[src/rtl/id_stage_pipelined.sv]
// Instruction decode stage with an integrated ID/EX pipeline register.
// Splits an ARM-style instruction into fields, reads the register file with
// a same-cycle write-back bypass, evaluates the condition code against NZCV
// and registers the decoded controls and operands for the EXE stage.
module id_stage_pipelined #(
  parameter int DATA_W   = 32,
  parameter int PC_W     = 32,
  parameter int NUM_REGS = 16
) (
  input  logic              clk,
  input  logic              rst,
  input  logic [PC_W-1:0]   pc_in,
  input  logic [31:0]       instr,
  input  logic              instr_valid,
  input  logic              hazard,
  input  logic              flush,
  input  logic              n,
  input  logic              z,
  input  logic              c,
  input  logic              v,
  input  logic              wb_en,
  input  logic [3:0]        wb_dest,
  input  logic [DATA_W-1:0] wb_value,
  output logic [3:0]        src1,
  output logic [3:0]        src2,
  output logic              two_src,
  output logic              ex_valid,
  output logic [PC_W-1:0]   ex_pc,
  output logic [DATA_W-1:0] ex_val_rn,
  output logic [DATA_W-1:0] ex_val_rm,
  output logic [3:0]        ex_opcode,
  output logic              ex_s,
  output logic              ex_imm,
  output logic              ex_mem_r,
  output logic              ex_mem_w,
  output logic              ex_branch,
  output logic              ex_wb_en,
  output logic [3:0]        ex_dest,
  output logic [11:0]       ex_shift_operand,
  output logic [23:0]       ex_simm24
);

  // ---------------------------------------------------------------------
  // Field extraction and control decode
  // ---------------------------------------------------------------------
  logic [1:0] mode;
  logic [3:0] opcode;
  logic [3:0] cond;
  logic       is_mem;
  logic       mem_r;
  logic       mem_w;
  logic       branch;
  logic       wb_en_dec;
  logic       cond_pass;
  logic       live;

  // Decode the instruction class and its memory/branch/write-back controls
  always_comb begin
    mode      = instr[27:26];
    opcode    = instr[24:21];
    cond      = instr[31:28];
    is_mem    = (mode == 2'b01);
    mem_r     = is_mem & instr[20];
    mem_w     = is_mem & ~instr[20];
    branch    = (mode == 2'b10);
    // TST/TEQ/CMP/CMN (opcodes 8..11) only update flags, never a register
    wb_en_dec = mem_r | ((mode == 2'b00) & (opcode[3:2] != 2'b10));
  end

  // Condition-code evaluation against the current NZCV flags
  always_comb begin
    cond_pass = 1'b0;
    case (cond)
      4'h0: cond_pass = z;
      4'h1: cond_pass = ~z;
      4'h2: cond_pass = c;
      4'h3: cond_pass = ~c;
      4'h4: cond_pass = n;
      4'h5: cond_pass = ~n;
      4'h6: cond_pass = v;
      4'h7: cond_pass = ~v;
      4'h8: cond_pass = c & ~z;
      4'h9: cond_pass = ~c | z;
      4'hA: cond_pass = (n == v);
      4'hB: cond_pass = (n != v);
      4'hC: cond_pass = ~z & (n == v);
      4'hD: cond_pass = z | (n != v);
      4'hE: cond_pass = 1'b1;
      default: cond_pass = 1'b0;   // cond F never executes
    endcase
  end

  assign live = instr_valid & cond_pass;

  // Source indices go straight to the hazard unit; stores read Rd as data
  assign src1    = instr[19:16];
  assign src2    = mem_w ? instr[15:12] : instr[3:0];
  assign two_src = ~instr[25] | mem_w;

  // ---------------------------------------------------------------------
  // Register file: one slot per architectural index. Unimplemented slots
  // read as zero and have no storage, so writes to them vanish.
  // ---------------------------------------------------------------------
  logic [15:0][DATA_W-1:0] rd_arr;
  logic [15:0]             reg_impl;

  genvar gi;
  generate
    for (gi = 0; gi < 16; gi++) begin : g_rf
      if (gi < NUM_REGS) begin : g_impl
        logic [DATA_W-1:0] rf_q;
        logic [DATA_W-1:0] rf_d;

        // Next value: take the write-back data when this slot is addressed
        always_comb begin
          rf_d = rf_q;
          if (wb_en && (wb_dest == 4'(gi))) begin
            rf_d = wb_value;
          end
        end

        // Storage flop; cleared by reset so writes during reset are dropped
        always_ff @(posedge clk or negedge rst) begin
          if (!rst) begin
            rf_q <= '0;
          end else begin
            rf_q <= rf_d;
          end
        end

        assign rd_arr[gi]   = rf_q;
        assign reg_impl[gi] = 1'b1;
      end else begin : g_none
        assign rd_arr[gi]   = '0;
        assign reg_impl[gi] = 1'b0;
      end
    end
  endgenerate

  logic [DATA_W-1:0] rn_val;
  logic [DATA_W-1:0] rm_val;

  // Operand read with same-cycle bypass of the write-back value
  always_comb begin
    rn_val = rd_arr[src1];
    rm_val = rd_arr[src2];
    if (wb_en && (wb_dest == src1) && reg_impl[src1]) begin
      rn_val = wb_value;
    end
    if (wb_en && (wb_dest == src2) && reg_impl[src2]) begin
      rm_val = wb_value;
    end
  end

  // ---------------------------------------------------------------------
  // ID/EX pipeline register
  // ---------------------------------------------------------------------
  logic              ex_valid_q,  ex_valid_d;
  logic [PC_W-1:0]   ex_pc_q,     ex_pc_d;
  logic [DATA_W-1:0] ex_val_rn_q, ex_val_rn_d;
  logic [DATA_W-1:0] ex_val_rm_q, ex_val_rm_d;
  logic [3:0]        ex_opcode_q, ex_opcode_d;
  logic              ex_s_q,      ex_s_d;
  logic              ex_imm_q,    ex_imm_d;
  logic              ex_mem_r_q,  ex_mem_r_d;
  logic              ex_mem_w_q,  ex_mem_w_d;
  logic              ex_branch_q, ex_branch_d;
  logic              ex_wb_en_q,  ex_wb_en_d;
  logic [3:0]        ex_dest_q,   ex_dest_d;
  logic [11:0]       ex_shift_q,  ex_shift_d;
  logic [23:0]       ex_simm_q,   ex_simm_d;

  // Next state: flush or hazard insert a bubble (controls cleared, data
  // held); otherwise everything loads and a non-live slot carries no controls
  always_comb begin
    ex_valid_d  = ex_valid_q;
    ex_pc_d     = ex_pc_q;
    ex_val_rn_d = ex_val_rn_q;
    ex_val_rm_d = ex_val_rm_q;
    ex_opcode_d = ex_opcode_q;
    ex_s_d      = ex_s_q;
    ex_imm_d    = ex_imm_q;
    ex_mem_r_d  = ex_mem_r_q;
    ex_mem_w_d  = ex_mem_w_q;
    ex_branch_d = ex_branch_q;
    ex_wb_en_d  = ex_wb_en_q;
    ex_dest_d   = ex_dest_q;
    ex_shift_d  = ex_shift_q;
    ex_simm_d   = ex_simm_q;
    if (flush || hazard) begin
      ex_valid_d  = 1'b0;
      ex_s_d      = 1'b0;
      ex_mem_r_d  = 1'b0;
      ex_mem_w_d  = 1'b0;
      ex_branch_d = 1'b0;
      ex_wb_en_d  = 1'b0;
    end else begin
      ex_valid_d  = live;
      ex_pc_d     = pc_in;
      ex_val_rn_d = rn_val;
      ex_val_rm_d = rm_val;
      ex_opcode_d = opcode;
      ex_imm_d    = instr[25];
      ex_dest_d   = instr[15:12];
      ex_shift_d  = instr[11:0];
      ex_simm_d   = instr[23:0];
      // S is meaningless for loads/stores and branches
      ex_s_d      = live & instr[20] & ~is_mem & ~branch;
      ex_mem_r_d  = live & mem_r;
      ex_mem_w_d  = live & mem_w;
      ex_branch_d = live & branch;
      ex_wb_en_d  = live & wb_en_dec;
    end
  end

  // Pipeline register flops, cleared asynchronously by reset
  always_ff @(posedge clk or negedge rst) begin
    if (!rst) begin
      ex_valid_q  <= 1'b0;
      ex_pc_q     <= '0;
      ex_val_rn_q <= '0;
      ex_val_rm_q <= '0;
      ex_opcode_q <= '0;
      ex_s_q      <= 1'b0;
      ex_imm_q    <= 1'b0;
      ex_mem_r_q  <= 1'b0;
      ex_mem_w_q  <= 1'b0;
      ex_branch_q <= 1'b0;
      ex_wb_en_q  <= 1'b0;
      ex_dest_q   <= '0;
      ex_shift_q  <= '0;
      ex_simm_q   <= '0;
    end else begin
      ex_valid_q  <= ex_valid_d;
      ex_pc_q     <= ex_pc_d;
      ex_val_rn_q <= ex_val_rn_d;
      ex_val_rm_q <= ex_val_rm_d;
      ex_opcode_q <= ex_opcode_d;
      ex_s_q      <= ex_s_d;
      ex_imm_q    <= ex_imm_d;
      ex_mem_r_q  <= ex_mem_r_d;
      ex_mem_w_q  <= ex_mem_w_d;
      ex_branch_q <= ex_branch_d;
      ex_wb_en_q  <= ex_wb_en_d;
      ex_dest_q   <= ex_dest_d;
      ex_shift_q  <= ex_shift_d;
      ex_simm_q   <= ex_simm_d;
    end
  end

  assign ex_valid         = ex_valid_q;
  assign ex_pc            = ex_pc_q;
  assign ex_val_rn        = ex_val_rn_q;
  assign ex_val_rm        = ex_val_rm_q;
  assign ex_opcode        = ex_opcode_q;
  assign ex_s             = ex_s_q;
  assign ex_imm           = ex_imm_q;
  assign ex_mem_r         = ex_mem_r_q;
  assign ex_mem_w         = ex_mem_w_q;
  assign ex_branch        = ex_branch_q;
  assign ex_wb_en         = ex_wb_en_q;
  assign ex_dest          = ex_dest_q;
  assign ex_shift_operand = ex_shift_q;
  assign ex_simm24        = ex_simm_q;

endmodule

[config.mk]
export PLATFORM = asap7
export DESIGN_NAME = id_stage_pipelined
export DESIGN_NICKNAME = d
export VERILOG_FILES = /design/src/rtl/id_stage_pipelined.sv
export SDC_FILE = /design/constraint.sdc
export NUM_CORES = 1
export LEC_CHECK = 0
export BUFFER_PORTS_ARGS = -buffer_cell BUFx3_ASAP7_75t_R
export CAP_MARGIN = 40
export CORE_MARGIN = 2
export CORE_UTILIZATION = 62
export CORNER = BC
export DETAILED_ROUTE_END_ITERATION = 16
export GPL_TIMING_DRIVEN = 0
export PLACE_DENSITY_LB_ADDON = 0.3
export SYNTH_ARGS = -nofsm -noshare
export SYNTH_HDL_FRONTEND = slang
export SYNTH_SLANG_ARGS = --single-unit
[constraint.sdc]
# times in ps, capacitances in fF
create_clock -name clk -period 300 [get_ports clk]
set_input_delay 45 -clock clk [delete_from_list [all_inputs] [get_ports clk]]
set_output_delay 45 -clock clk [all_outputs]
set_load 0.5 [all_outputs]
==> metrics.txt <==
worst path buffer plus inverter count 6; post-route ant nets 0; reg2reg end ex_val_rn[3]; clock power share 21.6%; Util after Layout a little under three quarters; final hold violation count 0; RSZ-0062 raised after global routing no; Total GRT Usage 21.1%; clk slew on worst S/H paths around 18 ps; sequential cell area 243 sq um; die width 35.0 um; M3 Wirelength 9820 um; Gate Count Post-Synth 4635; most frequent cells in the layout AO21x1, DFFASRHQNx1, TIEHIx1; r2r startpoint g_rf[9].g_impl.rf_q[3]; Wirelength per Cell ~3.8 um; critical-path cell list BUFx3, INVx1, OR4x1, AND2x4, INVx2, BUFx3, BUFx3, BUFx3; relative slew slack -20.5%; IO Pins 266; critical path's largest stage delay 47 ps; Psw 0.00393 W; fin crit share 101%; number of global-route vias before repair 44817; Yosys Warn Count 1; Flop pwr share between 40% and 50%; Crit Path Category input port to primary output; combinational share of power 35.9%; final setup fails 3; M4 routed WL 5850 um; Yosys cell types 39; post-route setup slack -3.36 ps; CTS tree done; Final Cell Area between 600 and 700 sq um; cell-internal power between 0.007 and 0.008 W; ant diodes 0; DRC Markers 0; P_leak about 340 nW; fraction of the yosys area taken by sequential cells 40.8%; port bufs 226; Final GP Congestion 0.769; crit path capture type primary output; Die Height 35.0 um; CP required between 200 and 300 ps; CP Launch Type input port; Final Power between 0.01 and 0.015 W; Worst Tran Pin Value 385 ps; Crit Path Max Fanout 10; # rows 114; area of the multi-input gates 296 sq um; Avg Inst Size Synth 0.128 sq um; maxcap violations 0; # H-tree levels 2; Clock Path Buffers 3; Synth Register Bits 640; Cell Pwr Density 16400 mW/mm^2; clock skew 7.93 ps; HP Start pc_in[11]; Hold Path Class input port to register; Initial Utilization 62.5%; Sink Count 640; final hold slack 1.75 ps; max-slew violation count 49; Critical Path Slowest Stage Cell OR4x1; first-pass GRT wire length about 30000 um; R2R cell count 7; area growth from synthesis to layout 13.6%; flop-to-flop setup slack 82 ps; Switching Fraction 35.6%; fmax roughly 3300 MHz; Filler Cell Count 4841; largest net degree at the start of global routing 139; root buffer cell BUFx8; most frequent CP cell BUFx3; Routed WL 22800 um; post-DP HPWL 17000 um; Vias 54611; TritonRoute pass-1 iters 7; maximum VDD drop 6.85 mV; global route overflow 0; Core ar. around 950 sq um; WL M2 5280 um; Nets 5760; Worst Hold End ex_pc[11]; via/cell ratio approximately 9.2; total negative setup slack -8.43 ps; Async S/R FF share, synth 100%; synthesized area between 500 and 600 sq um; drt initial violations between 2000 and 2500; clock latency on the worst-skew pair a little under 80 ps; Post-DP Area 652 sq um; fin crit period approximately 300 ps; cell family with most CP delay buffers and inverters; cell count of the worst hold path 4; failing checks slew limit, setup timing; commonest non-fill, non-tap cell in the layout AO21x1; CTS Buf Count 35; status complete, but fails checks; die area between 0.001 and 0.0015 sq mm; ys flop type DFFASRHQNx1; Worst Path Arrival 258 ps; ratio of cells with drive above 1 in the final layout 28.3%
-- repair_timing --
action,4_1_cts,5_1_grt
endpoints found under the hold margin,330,1
cloned,0,0
hold buffers,106,1
gates resized for setup,2,2
setup endpoints to repair,2,2
setup buffers,0,0
-- state kept, by name, summed over array words and instances, names as in the netlist --
register,cells
ex_s,1
ex_mem_r,1
ex_valid,1
ex_dest,3
g_rf.g_impl.rf_q,512
ex_pc,32
ex_simm24,7
ex_opcode,4
ex_val_rn,32
ex_wb_en,1
ex_shift_operand,11
ex_branch,1
ex_imm,1
ex_val_rm,32
ex_mem_w,1
-- cell families after synthesis --
family	after synthesis	share of synthesized area, %
and+or+nand+nor	1498	22.2
xor gates and xnor gates	16	0.439
buffers and inverters	918	9.34
other	1	0.00736
DFF	640	40.8
AOI/OAI and AO/OA	1562	27.2
-- layer usage --
| metal | track usage (%) | part of all wire, % | vias to the layer above |
|---|---|---|---|
| M7 | 0.149 | 0.15 | - |
| M6 | 0.0545 | 0.97 | 21 |
| M5 | 8.19 | 6.8 | 266 |
| M4 | 15.7 | 26 | 1386 |
| M3 | 39.1 | 43 | 7862 |
| M2 | 42.0 | 23 | 27929 |
| M1 | - | - | 17147 |
-- cells in the mapped netlist (all sizes together) (2+ instances only) --
cell type / n / area share, %
AND2: 114 / 1.7
AND3: 214 / 3.2
AND4: 9 / 0.15
AND5: 5 / 0.098
AO21: 838 / 12
AO221: 66 / 1.6
AO31: 3 / 0.12
AO32: 31 / 0.61
AOI211: 2 / 0.059
AOI22: 29 / 0.71
BUF: 504 / 6.3
DFFASRHQN: 640 / 41
INV: 414 / 3.1
NAND2: 377 / 5.6
NOR2: 566 / 8.3
OA21: 32 / 0.55
OA211: 498 / 9.8
OAI21: 29 / 0.57
OAI22: 31 / 0.76
OR2: 34 / 0.50
OR3: 171 / 2.5
OR4: 5 / 0.086
XNOR2: 12 / 0.33
XOR2: 4 / 0.11
-- metrics by stage --
stage	worst slack [ps]	instances
floorplan	40.1	5274
global placement	-372	5786
detailed placement	-44.6	5791
CTS	4.78	5956
global route	0.537	5959
finish	-3.36	5959
-- layout make-up --
class | count | area share, %
multi-input cells | 3076 | 43.9
inverters | 414 | 2.71
clock buffers | 48 | 1.87
plain buffers | 502 | 5.50
repair buffers | 341 | 4.57
well taps | 286 | 1.24
tie cells | 640 | 4.15
flip-flops and latches | 640 | 36.0
clock inverters | 12 | 0.153
-- tightest hold or removal path, stage by stage --
cell and delay (ps):
BUFx2 11, BUFx3 11, AND2x2 13, AO21x1 12
-- worst max path at each step --
stage / from / endpoint / slack, ps / cells after the start
after floorplan: instr[26] / ex_val_rm[13] / 40 / 10
after global placement: rst / g_rf[11].g_impl.rf_q[26] / -372 / 1
after detailed placement: instr[27] / ex_val_rm[18] / -45 / 11
after CTS: instr[1] / src2[1] / 5 / 8
after global routing: instr[12] / src2[0] / 0.5 / 8
final: instr[12] / src2[0] / -3 / 8
-- power groups by stage --
stage	registers, W	logic, W	clock network (W)
detailed placement	0.00471	0.00381	0
finish	0.00470	0.00397	0.00239
global placement	0.00478	0.00373	0
floorplan	0.00456	0.00306	0
global route	0.00471	0.00405	0.00244
CTS	0.00466	0.00385	0.00234
No activity file was read; power rests on OpenSTA's default activity.
